**src/rtl/avr_prefetch.sv**
```systemverilog
// avr_prefetch: instruction prefetch queue between the synchronous program ROM
// and avr_fetch. Streams sequential words ahead of the fetch address and flushes
// and restarts on any non-sequential request.
// Optional feature: define AVR_PF_BYPASS_EN to forward a ROM response straight to
// fetch when the queue is empty, giving one-cycle redirect-to-valid latency.
module avr_prefetch #(
   parameter int DEPTH  = 4,   // power of two, 2..16
   parameter int ADDR_W = 16
) (
   input  logic              CLK,
   input  logic              RST,
   input  logic [ADDR_W-1:0] fetch_addr,
   input  logic              fetch_take,
   output logic [15:0]       fetch_data,
   output logic              fetch_valid,
   output logic              rom_en,
   output logic [ADDR_W-1:0] rom_addr,
   input  logic [15:0]       rom_data
);

   localparam int PTR_W = $clog2(DEPTH);
   localparam int CNT_W = PTR_W + 1;
   localparam int OCC_W = CNT_W + 1;

   logic [ADDR_W-1:0] head_addr_q, head_addr_d;
   logic [ADDR_W-1:0] issue_addr_q, issue_addr_d;
   logic [CNT_W-1:0]  count_q, count_d;
   logic [PTR_W-1:0]  rd_ptr_q, rd_ptr_d;
   logic              inflight_q, inflight_d;
   logic [15:0]       mem_q [DEPTH];

   logic              redirect;
   logic              queue_nonempty;
   logic              bypass;
   logic              hit;
   logic              take;
   logic              push;
   logic              pop;
   logic [PTR_W-1:0]  wr_ptr;
   logic [OCC_W-1:0]  occupancy;

   // Hit/miss/redirect decode, fetch-side outputs and ROM request.
   // The ROM answers one cycle after rom_en, so a response that overlaps a
   // redirect is the only stale word that can exist; gating push with redirect
   // drops it in that same cycle, and the read issued on the redirect is already
   // for the new stream, so no kill flag has to survive the edge.
   always_comb begin
      // NOTE: every output of a combinational block gets a default first so no path leaves it unassigned (no latch).
      fetch_data     = '0;
      fetch_valid    = 1'b0;
      rom_en         = 1'b0;
      rom_addr       = '0;
      redirect       = (fetch_addr != head_addr_q);
      queue_nonempty = (count_q != '0);
`ifdef AVR_PF_BYPASS_EN
      bypass         = !queue_nonempty && inflight_q && !redirect;
`else
      bypass         = 1'b0;
`endif
      hit            = !redirect && (queue_nonempty || bypass);
      take           = fetch_take && hit;
      // An empty-queue take consumes the bypassed word, so it is neither pushed nor popped.
      pop            = take && queue_nonempty;
      push           = inflight_q && !redirect && !(take && !queue_nonempty);
      wr_ptr         = rd_ptr_q + PTR_W'(count_q);
      occupancy      = OCC_W'(count_q) + OCC_W'(inflight_q) - OCC_W'(take);

      if (hit) begin
         fetch_valid = 1'b1;
         fetch_data  = queue_nonempty ? mem_q[rd_ptr_q] : rom_data;
      end

      if (!RST) begin
         if (redirect) begin
            rom_en   = 1'b1;
            rom_addr = fetch_addr;
         end else begin
            rom_en   = (occupancy < OCC_W'(DEPTH));
            rom_addr = issue_addr_q;
         end
      end
   end

   // Next-state for queue bookkeeping and stream addresses.
   always_comb begin
      head_addr_d  = head_addr_q;
      issue_addr_d = issue_addr_q;
      count_d      = count_q;
      rd_ptr_d     = rd_ptr_q;
      inflight_d   = rom_en;

      if (redirect) begin
         head_addr_d  = fetch_addr;
         issue_addr_d = fetch_addr + ADDR_W'(1);
         count_d      = '0;
      end else begin
         if (rom_en) begin
            issue_addr_d = issue_addr_q + ADDR_W'(1);
         end
         if (take) begin
            head_addr_d = head_addr_q + ADDR_W'(1);
         end
         if (pop) begin
            rd_ptr_d = rd_ptr_q + PTR_W'(1);
         end
         count_d = count_q + CNT_W'(push) - CNT_W'(pop);
      end
   end

   // State register with synchronous reset; reset also discards any in-flight response.
   always_ff @(posedge CLK) begin
      // NOTE: sequential state uses non-blocking assignments so every register samples pre-edge values.
      if (RST) begin
         head_addr_q  <= '0;
         issue_addr_q <= '0;
         count_q      <= '0;
         rd_ptr_q     <= '0;
         inflight_q   <= 1'b0;
      end else begin
         head_addr_q  <= head_addr_d;
         issue_addr_q <= issue_addr_d;
         count_q      <= count_d;
         rd_ptr_q     <= rd_ptr_d;
         inflight_q   <= inflight_d;
      end
   end

   // Queue storage: write the ROM response at the tail.
   always_ff @(posedge CLK) begin
      // NOTE: storage is not reset; count_q alone decides which entries hold data.
      if (push) begin
         mem_q[wr_ptr] <= rom_data;
      end
   end

endmodule

```
**config.mk**
```make
export PLATFORM = ihp-sg13g2
export DESIGN_NAME = avr_prefetch
export DESIGN_NICKNAME = d
export VERILOG_FILES = /design/src/rtl/avr_prefetch.sv
export SDC_FILE = /design/constraint.sdc
export NUM_CORES = 1
export LEC_CHECK = 0
export BUFFER_PORTS_ARGS = -buffer_cell sg13g2_buf_2
export CORE_UTILIZATION = 55
export CTS_CLUSTER_DIAMETER = 80
export DETAILED_ROUTE_END_ITERATION = 10
export PLACE_DENSITY = 0.77
export SYNTH_ARGS = -nofsm -noshare
export SYNTH_HDL_FRONTEND = slang
export SYNTH_SLANG_ARGS = --single-unit
export TNS_END_PERCENT = 30
```
**constraint.sdc**
```tcl
create_clock -name CLK -period 1.8 [get_ports CLK]
set_input_delay 0.18 -clock CLK [delete_from_list [all_inputs] [get_ports CLK]]
set_output_delay 0.18 -clock CLK [all_outputs]
set_load 0.05 [all_outputs]
```
==> results.md, run 1 <==
* Failing checks: max-fanout violations
* Area Growth Syn to Fin at 24.7%
* Number of distinct library cells after synthesis at 36
* Wirelength per Cell at 26.4 microns
* FF-to-FF path depth at 8
* Final GP Congestion at 0.547
* Kind of cell adding the most delay to the critical path: simple AND/OR/NAND/NOR gates
* Post-synth top cells: 104 x dfrbpq_1, 68 x nand2_1, 67 x mux2_1
* Synth Instances at 582
* # diodes at 0
* Top cell type's share of synthesized area at 46.1%
* Synth area leader: dfrbpq_1
* Port bufs at 68
* Start point of the critical path: head_addr_q[15]$_SDFFE_PP0P_
* Total wire length at 21.0 mm
* Measured slew at the worst slew-check pin at 0.334 ns
* Hold/Removal Path Class: input pin to flop
* Hold Violations, Final at 0
* Final ANT Viol Nets at 0
* Fillers at 846
* Post-synthesis sequential area ratio at 46.1%
* Layout cell share with drive strength beyond 1 at 20.2%
* Clock tree root driver cell: buf_8
* RSZ-0062 raised after global routing: true
* DRC viols at 0
* CTS H-tree depth at 4
* Crit Reg-Reg Endpoint: mem_q[1][1]$_DFFE_PP_
* Clk sink count at 104
* Leakage at 483 nW
* Synthesis Warnings at 1
* Crit. End Element: primary output
* Crit share post-route at 96.7%
* Buf/Inv on CP at 4
* Critical path cell sequence: xor2_1 > nor4_2 > nand4_1 > buf_1 > nor2_2 > buf_8 > buf_4 > and2_2 > buf_8
* Synthesized area at 11100 sq um
* PwrDens at 401 nW/um^2
* Nets at 825
* Max-fanout violation count at 1
* Pre-antenna DRT Iters at 4
* Most numerous cell in the Yosys netlist: dfrbpq_1
* First-pass GRT wire length at 32.6 mm
* Max Cap Viol at 0
* Pins Over Slew Limit at 0
* Setup crit end: fetch_data[8]
* R2R Path Start: head_addr_q[15]$_SDFFE_PP0P_
* HPWL Detailed at 15.8 mm
* Final setup vio count at 0
* Crit Path Category: flop to primary output
* Clk slew on worst S/H paths at 0.03 ns
* Cell mode on critical path: buf_8
* Critical path required time at 1.62 ns
* Total negative setup slack at 0 ns
* Gr usage total at 9.11%
* Initial Utilization at 56.0%
* Ys flop type: dfrbpq_1
* Clock insertion delay at the later pin of the skew report at 0.30 ns
* Peak VDD IR at 6970 uV
* Critical Path Start Type: flop
* # hold bufs at CTS at 0
* Area of the die at 31200 sq um
* Vias in the first global route at 4991
* Number of cells on the critical path at 9
* Initial DRC count at 287
* Routed vias/inst at 5.97
* Largest net degree at the start of global routing at 17
* Clock tree buffer depth at 2
* Top cells by area, synth: dfrbpq_1 46%, mux2_1 11%, mux4_1 5.5%
* Run status: finished, violations left
* Tapcells at 0
* Syn_area_per_cell at 19.0 sq um
* Fin Hold WS at 0.0693 ns
* Clock skew at 0.00485 ns
* Slew headroom at 86.7%
* R2R Setup Slk at 0.17 ns
* Gr ovfl total at 0
* Crit-path slowest cell: dfrbpq_2
* #FFs+latches synth at 104
* I/O pin total at 69
* Slowest stage delay, CP at 0.19 ns
* Fmax at 575 MHz
* Post-route minimum period at 1.74 ns
* Arrival @ worst endpoint at 1.56 ns
* Crit path max fanout at 4
* Via count at 4755
* Row count at 37
* Initial antenna violation count at 0
* Total CTS buffers at 17
* Die width at 177 microns
* Die height at 177 microns
* CTS tree: built
* Core Box Area at 19700 sq um
-- metal layers --
| metal | vias up | routed length (microns) | track usage (%) |
|---|---|---|---|
| Metal1 | 2427 | - | - |
| Metal4 | 0 | 959 | 0.348 |
| Metal3 | 139 | 8500 | 13.3 |
| Metal2 | 2189 | 11600 | 24.0 |
| Metal5 | - | 0 | 0 |
-- power breakdown --
part | switching [mW] | internal (mW) | total (mW)
clock network | 0.690 | 1.34 | 2.03
registers | 0.0311 | 3.17 | 3.20
logic | 0.177 | 0.111 | 0.288
-- through the flow --
stage / area [sq um] / power, mW / worst slack, ns / instances / util [%]
2_1_floorplan: 11800 / 3.38 / 0.187 / 685 / -
3_3_place_gp: 12200 / 3.46 / 0.0992 / 758 / 62.0
3_5_place_dp: 12200 / 3.47 / -0.0375 / 759 / 62.0
4_1_cts: 13300 / 5.53 / -0.0326 / 789 / 67.3
5_1_grt: 13800 / 5.66 / -0.0268 / 796 / 69.8
6_report: 13800 / 5.52 / 0.0594 / 796 / 69.8
-- cells in the final DEF (no fill, tap or decap), types with 26 or more instances in the layout --
cell	count
a21oi_1	34
buf_1	38
buf_2	48
buf_8	37
dfrbpq_1	91
inv_1	26
mux2_1	67
nand2_1	61
nor2_1	30
tiehi	104
xnor2_1	28
xor2_1	36
-- flip-flops by register name, summed over array words and instances, names as in the netlist, named ones only --
name and cells:
inflight_q 1, rd_ptr_q 2, count_q 3, issue_addr_q 16, mem_q 64, head_addr_q 16
-- what timing repair did --
action / 4_1_cts / 5_1_grt
pin swaps: 7 / 10
endpoints found under the hold margin: 0 / 0
cloned: 0 / 0
setup endpoints to repair: 34 / 33
setup buffers: 5 / 8
resized for setup: 42 / 76
-- cell families after synthesis --
group           share of synthesized area [%]
simple gates                             16.5
flops                                    46.1
buf+inv                                  6.52
mux                                      16.5
other cells                            0.0656
compound gates                           5.88
xor+xnor                                 8.40
-- area by class of cell --
cell class                      count  area (sq um)  area share (%)
Clock buffer                       17           749            5.44
Clock inverter                      8          43.5           0.316
Inverter                           18          98.0           0.711
Multi-Input combinational cell    415          5340            38.8
Sequential cell                   104          5120            37.1
Tie cell                          104           755            5.48
Timing Repair Buffer              130          1680            12.2
-- worst min path at each step --
stage                                  start                             to  slack [ns]  cells after the start
6_report                                 RST   issue_addr_q[6]$_SDFFE_PP0P_        0.07                      2
5_1_grt                                  RST   issue_addr_q[6]$_SDFFE_PP0P_        0.06                      2
4_1_cts                                  RST   issue_addr_q[6]$_SDFFE_PP0P_        0.05                      2
3_5_place_dp           mem_q[0][0]$_DFFE_PP_          mem_q[0][0]$_DFFE_PP_        0.31                      1
3_3_place_gp          mem_q[3][11]$_DFFE_PP_         mem_q[3][11]$_DFFE_PP_        0.31                      1
2_1_floorplan  issue_addr_q[15]$_SDFFE_PP0P_  issue_addr_q[15]$_SDFFE_PP0P_        0.28                      2
Power figures use the tool's default switching activity.
==> run 2: changes to the inputs <==
--- a/config.mk
+++ b/config.mk
@@ -6,10 +6,12 @@
 export NUM_CORES = 1
 export LEC_CHECK = 0
 export BUFFER_PORTS_ARGS = -buffer_cell sg13g2_buf_2
-export CORE_UTILIZATION = 55
+export CELL_PAD_IN_SITES_DETAIL_PLACEMENT = 1
+export CELL_PAD_IN_SITES_GLOBAL_PLACEMENT = 2
+export CORE_UTILIZATION = 42
 export CTS_CLUSTER_DIAMETER = 80
 export DETAILED_ROUTE_END_ITERATION = 10
-export PLACE_DENSITY = 0.77
+export PLACE_DENSITY_LB_ADDON = 0.1
 export SYNTH_ARGS = -nofsm -noshare
 export SYNTH_HDL_FRONTEND = slang
 export SYNTH_SLANG_ARGS = --single-unit
==> results.md, run 2 (synthesis gave the netlist of run 1 again) <==
* Final GP Congestion at 0.548 (+0.18%)
* Leakage at 761 nW (+57%)
* CTS H-tree depth at 4 (unchanged)
* Critical path cell sequence: xor2_1 > nor4_2 > and4_2 > buf_8 > buf_8 > nand2_2 > a21oi_2 > buf_8
* Measured slew at the worst slew-check pin at 0.365 ns (+0.0314 ns)
* Max Cap Viol at 0 (unchanged)
* Most flop-heavy register: mem_q
* Clock tree root driver cell: buf_8
* Row count at 42 (+14%)
* RSZ-0062 raised after global routing: true
* R2R Setup Slk at 0.10 ns (-0.07 ns)
* Metal3 Wirelength at 9.07 mm (+6.6%)
* Area Growth Syn to Fin at 26.4%
* Core Box Area at 25700 sq um (+30%)
* Slew headroom at 85.4% (-1.3 points)
* Crit Reg-Reg Endpoint: mem_q[1][1]$_DFFE_PP_
* Initial Utilization at 43.0% (-13 points)
* First-pass GRT wire length at 36.5 mm (+12%)
* Clock insertion delay at the later pin of the skew report at 0.30 ns (about the same)
* Kind of cell adding the most delay to the critical path: simple AND/OR/NAND/NOR gates
* Pins Over Slew Limit at 0 (unchanged)
* Slowest stage delay, CP at 0.29 ns (+0.10 ns)
* Die width at 197 microns (+12%)
* Clock tree buffer depth at 2 (unchanged)
* Initial antenna violation count at 0 (unchanged)
* Routed vias/inst at 5.76 (-3.6%)
* # diodes at 0 (unchanged)
* Total wire length at 23.6 mm (+12%)
* Crit path max fanout at 7 (+3)
* Pre-antenna DRT Iters at 5 (+1)
* Max-fanout violation count at 1 (unchanged)
* CTS tree: built
* Largest net degree at the start of global routing at 17 (unchanged)
* Final setup vio count at 0 (unchanged)
* Peak VDD IR at 7650 uV (+9.8%)
* Largest registers: mem_q (64), head_addr_q (16), issue_addr_q (16)
* Gr ovfl total at 0 (unchanged)
* Hold path startpoint: RST
* Power Total at 5.53 mW (about the same)
* Max FFs per register at 64 (unchanged)
* Tapcells at 0 (unchanged)
* Clk sink count at 104 (unchanged)
* HPWL Detailed at 18.8 mm (+19%)
* Crit Path Category: flop to primary output
* Initial DRC count at 214 (-25%)
* PwrDens at 395 nW/um^2 (-1.3%)
* # hold bufs at CTS at 0 (unchanged)
* Clk slew on worst S/H paths at 0.03 ns (about the same)
* Vias in the first global route at 5119 (+2.6%)
* Layout cell share with drive strength beyond 1 at 19.9% (-0.33 points)
* Hold path endpoint: head_addr_q[5]$_SDFFE_PP0P_
* Commonest non-fill, non-tap cells in the layout: 104 x tiehi, 98 x dfrbpq_1, 67 x mux2_1, 55 x nand2_1, 50 x buf_1
* Critical Path Start Type: flop
* I/O pin total at 69 (unchanged)
* Clock skew at 0.00483 ns (-0.0000150 ns)
* Hold/Removal Path Class: input pin to flop
* Hold Violations, Final at 0 (unchanged)
* Cell mode on critical path: buf_8
* Buf/Inv on CP at 3 (-1)
* Commonest non-fill, non-tap cell in the layout: tiehi
* Failing checks: max-fanout violations
* Fmax at 568 MHz (-1.1%)
* DRC viols at 0 (unchanged)
* Port bufs at 68 (unchanged)
* Die height at 197 microns (+12%)
* Wirelength per Cell at 29.1 microns (+10%)
* Hold path cells at 2 (unchanged)
* Post-route minimum period at 1.76 ns (+0.0189 ns)
* Via count at 4658 (-2.0%)
* Gr usage total at 8.24% (-0.86 points)
* Metal4 wire length at 451 microns (-53%)
* Run status: finished, violations left
* Fin util at 54.4% (-15 points)
* DRT Metal2 WL at 14.1 mm (+22%)
* Crit. End Element: primary output
* FF-to-FF path depth at 9 (+1)
* Total CTS buffers at 17 (unchanged)
* Critical path required time at 1.62 ns (about the same)
* Arrival @ worst endpoint at 1.58 ns (+0.02 ns)
* Crit share post-route at 97.8% (+1.1 points)
* Area of the die at 38900 sq um (+24%)
* Nets at 838 (+1.6%)
* Final ANT Viol Nets at 0 (unchanged)
* R2R Path Start: head_addr_q[12]$_SDFFE_PP0P_
* Crit-path slowest cell: and4_2
-- run 2: cell count changes in the layout (fill, tap and decap cells not counted), moves of 5 or more --
cell,change
nand2_1,-6
dfrbpq_2,-7
dfrbpq_1,+7
buf_2,-5
buf_1,+12
buf_8,+6
nand2_2,+6
-- run 2: report_power, final --
part           switching [mW]  internal, mW
registers              0.0333          3.17
clock network           0.685          1.34
logic                   0.183         0.112
total                   0.901          4.62
-- run 2: cell type report --
| cell class | count | area, sq um |
|---|---|---|
| clock inverter | 8 | 43.5 |
| fill | 1619 | 11700 |
| clock buffer | 17 | 749 |
| multi-input combinational | 415 | 5370 |
| sequential | 104 | 5110 |
| inverter | 18 | 98.0 |
| tie | 104 | 755 |
| timing repair buffer | 143 | 1860 |
-- run 2: worst reg2reg max path, stage delays in order, from the launching register on --
cell,delay [ns]
dfrbpq_2,0.20
xor2_1,0.12
nor4_2,0.18
and4_2,0.29
buf_8,0.11
buf_2,0.08
and3_1,0.13
and2_2,0.19
buf_8,0.13
mux2_1,0.17
-- run 2: how the worst max path moves through the flow --
stage / startpoint / depth (start not counted) / slack [ns] / end
floorplan: fetch_addr[0] / 10 / 0.19 / rom_addr[2]
global placement: fetch_addr[8] / 8 / 0.14 / issue_addr_q[5]$_SDFFE_PP0P_
detailed placement: fetch_addr[8] / 10 / 0.10 / rom_addr[14]
CTS: head_addr_q[5]$_SDFFE_PP0P_ / 8 / -0.01 / rom_addr[12]
global route: head_addr_q[12]$_SDFFE_PP0P_ / 8 / -0.06 / fetch_data[3]
finish: head_addr_q[12]$_SDFFE_PP0P_ / 8 / 0.04 / rom_addr[8]
-- run 2: metrics by stage --
stage / area, sq um / instances / TNS [ns] / hold slack [ns] / worst slack, ns
3_3_place_gp: 12300 / 768 / 0 / 0.308 / 0.138
5_1_grt: 14000 / 809 / -1.34 / 0.0449 / -0.0642
6_report: 14000 / 809 / 0 / 0.0502 / 0.0405
3_5_place_dp: 12300 / 768 / 0 / 0.310 / 0.102
4_1_cts: 13500 / 797 / -0.0623 / 0.0350 / -0.0130
2_1_floorplan: 11800 / 685 / 0 / 0.276 / 0.187
-- run 2: layer usage --
metal,vias up,global-route usage (%),share of wire [%]
Metal1,2459,-,-
Metal2,2148,22.7,60
Metal3,51,11.5,38
Metal4,0,0,1.9
Metal5,-,0,0
-- run 2: what timing repair did --
item / CTS / global route
resized for setup: 64 / 66
setup buffers: 4 / 12
setup endpoints to repair: 25 / 33
pin swaps: 5 / 9
==> run 3: changes to the inputs <==
--- a/config.mk
+++ b/config.mk
@@ -8,7 +8,7 @@
 export BUFFER_PORTS_ARGS = -buffer_cell sg13g2_buf_2
 export CELL_PAD_IN_SITES_DETAIL_PLACEMENT = 1
 export CELL_PAD_IN_SITES_GLOBAL_PLACEMENT = 2
-export CORE_UTILIZATION = 42
+export CORE_UTILIZATION = 40
 export CTS_CLUSTER_DIAMETER = 80
 export DETAILED_ROUTE_END_ITERATION = 10
 export PLACE_DENSITY_LB_ADDON = 0.1
==> results.md, run 3 (synthesis gave the netlist of run 1 again) <==
* Core Box Area at 26900 sq um (+4.8%)
* NetSw at 922 uW (+2.2%)
* Place WS at 0.0500 ns (-0.0522 ns)
* Gr usage total at 8.12% (-0.12 points)
* Inst Count DP at 774 (+0.78%)
* Leakage at 838 nW (+10%)
* Tapcells at 0 (unchanged)
* Hold Violations, Final at 0 (unchanged)
* Nets at 838 (unchanged)
* Clock skew at 0.00328 ns (-0.00156 ns)
* Area Growth Syn to Fin at 25.7%
* Pre-antenna DRT Iters at 4 (-1)
* Post-route minimum period at 1.78 ns (+0.0186 ns)
* Die width at 201 microns (+2.0%)
* Max Cap Viol at 0 (unchanged)
* # hold bufs at CTS at 0 (unchanged)
* Hold/Removal Path Class: input pin to flop
* CTS tree: built
* Via count at 4642 (-0.34%)
* Gr ovfl total at 0 (unchanged)
* Initial antenna violation count at 0 (unchanged)
* Total CTS buffers at 17 (unchanged)
* Critical path cell sequence: xor2_1 > nor4_2 > nand4_1 > buf_2 > buf_2 > buf_8 > buf_16 > buf_1 > nand2_2 > a21oi_2 > buf_8
* HPWL Detailed at 18.6 mm (-1.0%)
* Clock insertion delay at the later pin of the skew report at 0.30 ns (about the same)
* PwrDens at 399 nW/um^2 (+0.91%)
* Pins Over Slew Limit at 0 (unchanged)
* Slew headroom at 84.1% (-1.3 points)
* R2R Setup Slk at 0.12 ns (+0.02 ns)
* Max-fanout violation count at 1 (unchanged)
* Final worst slack at 0.0219 ns (-0.0186 ns)
* Layout cell share with drive strength beyond 1 at 19.5% (-0.37 points)
* Critical path required time at 1.62 ns (about the same)
* Crit Path Category: flop to primary output
* Fmax at 562 MHz (-1.0%)
* Run status: finished, violations left
* Area of the die at 40500 sq um (+4.1%)
* Row count at 43 (+2.4%)
* Total wire length at 23.8 mm (+1.0%)
* Crit. End Element: primary output
* Seq pwr share at 57.7% (-0.2 points)
* Final GP Congestion at 0.521 (-4.9%)
* Arrival @ worst endpoint at 1.60 ns (+0.02 ns)
* Largest registers: mem_q (64), head_addr_q (16), issue_addr_q (16)
* Finished Layout Cells at 809 (unchanged)
* Clk sink count at 104 (unchanged)
* Crit-path slowest cell: dfrbpq_2
* Kind of cell adding the most delay to the critical path: buffers and inverters
* Crit path max fanout at 8 (+1)
* CTS H-tree depth at 4 (unchanged)
* Crit Reg-Reg Endpoint: mem_q[0][4]$_DFFE_PP_
* Clock tree root driver cell: buf_8
* Commonest non-fill, non-tap cells in the layout: 104 x tiehi, 95 x dfrbpq_1, 67 x mux2_1, 59 x nand2_1, 52 x buf_2
* Final setup vio count at 0 (unchanged)
* R2R Path Start: head_addr_q[11]$_SDFFE_PP0P_
* RSZ-0062 raised after global routing: true
* First-pass GRT wire length at 36.6 mm (+0.38%)
* Slowest stage delay, CP at 0.20 ns (-0.09 ns)
* Routed vias/inst at 5.74 (-0.34%)
* # diodes at 0 (unchanged)
* Most flop-heavy register: mem_q
* Clock power share at 37.0% (+0.3 points)
* Port bufs at 68 (unchanged)
* Crit share post-route at 98.8% (+1.0 points)
* Peak VDD IR at 5140 uV (-33%)
* Sw frac at 16.6% (+0.31 points)
* Hold path cells at 2 (unchanged)
* Vias in the first global route at 5191 (+1.4%)
* Total negative setup slack at 0 ns (unchanged)
* Hold path startpoint: RST
* Measured slew at the worst slew-check pin at 0.399 ns (+0.0337 ns)
* FF-to-FF path depth at 7 (-2)
* Max FFs per register at 64 (unchanged)
* Failing checks: max-fanout violations
* Critical Path Start Type: flop
* Comb power frac at 5.2% (-0.2 points)
* Initial DRC count at 207 (-3.3%)
* Clock tree buffer depth at 2 (unchanged)
* Hold path endpoint: issue_addr_q[14]$_SDFFE_PP0P_
* Internal at 4.62 mW (about the same)
* Wirelength per Cell at 29.4 microns (+1.0%)
* Fillers at 1732 (+7.0%)
* Buf/Inv on CP at 6 (+3)
* Die height at 201 microns (+2.0%)
* Largest net degree at the start of global routing at 17 (unchanged)
* Initial Utilization at 41.1% (-2.0 points)
* Clk slew on worst S/H paths at 0.03 ns (about the same)
* I/O pin total at 69 (unchanged)
* DRC viols at 0 (unchanged)
* Final ANT Viol Nets at 0 (unchanged)
* Commonest non-fill, non-tap cell in the layout: tiehi
-- run 3: per-stage QoR --
stage	utilization [%]	cell area [sq um]	hold slack [ns]	total power [mW]
2_1_floorplan	-	11800	0.276	3.38
3_3_place_gp	45.7	12300	0.307	3.48
3_5_place_dp	45.8	12300	0.312	3.49
4_1_cts	50.6	13600	0.0569	5.59
5_1_grt	51.6	13900	0.0746	5.71
6_report	51.6	13900	0.0873	5.54
-- run 3: layout make-up --
| cell class | count | area, sq um | area share [%] |
|---|---|---|---|
| flip-flops and latches | 104 | 5110 | 36.8 |
| clock buffers | 17 | 749 | 5.39 |
| tie cells | 104 | 755 | 5.43 |
| repair buffers | 143 | 1810 | 13.0 |
| inverters | 18 | 98.0 | 0.705 |
| multi-input cells | 415 | 5320 | 38.3 |
| clock inverters | 8 | 43.5 | 0.313 |
-- run 3: timing repair --
| action | 4_1_cts | 5_1_grt |
|---|---|---|
| gates resized for setup | 81 | 36 |
| endpoints found under the setup margin | 31 | 34 |
| pin swaps | 9 | 9 |
| setup buffers | 5 | 5 |
-- run 3: power by group through the flow --
stage	Clock (mW)	Combinational [mW]	Sequential (mW)
6_report	2.05	0.291	3.20
3_3_place_gp	0	0.256	3.23
2_1_floorplan	0	0.169	3.21
4_1_cts	2.11	0.278	3.20
5_1_grt	2.19	0.320	3.20
3_5_place_dp	0	0.260	3.23
-- run 3: routing by layer --
metal   up-vias  routed length, microns  track usage (%)
Metal3       65                    9660             12.0
Metal1     2457                       -                -
Metal4        3                     689            0.408
Metal5        -                      12                0
Metal2     2117                   13400             21.1
-- run 3: worst max-delay path by stage --
stage                                             from                     endpoint  cells past startpoint
after CTS                  head_addr_q[5]$_SDFFE_PP0P_                fetch_data[6]                      8
after detailed placement                 fetch_addr[1]                 rom_addr[10]                     11
after global placement                   fetch_addr[3]  head_addr_q[9]$_SDFFE_PP0P_                      9
final                     head_addr_q[11]$_SDFFE_PP0P_                 rom_addr[10]                     11
after global routing       head_addr_q[0]$_SDFFE_PP0P_                 rom_addr[10]                     11
after floorplan                          fetch_addr[0]                  rom_addr[2]                     10
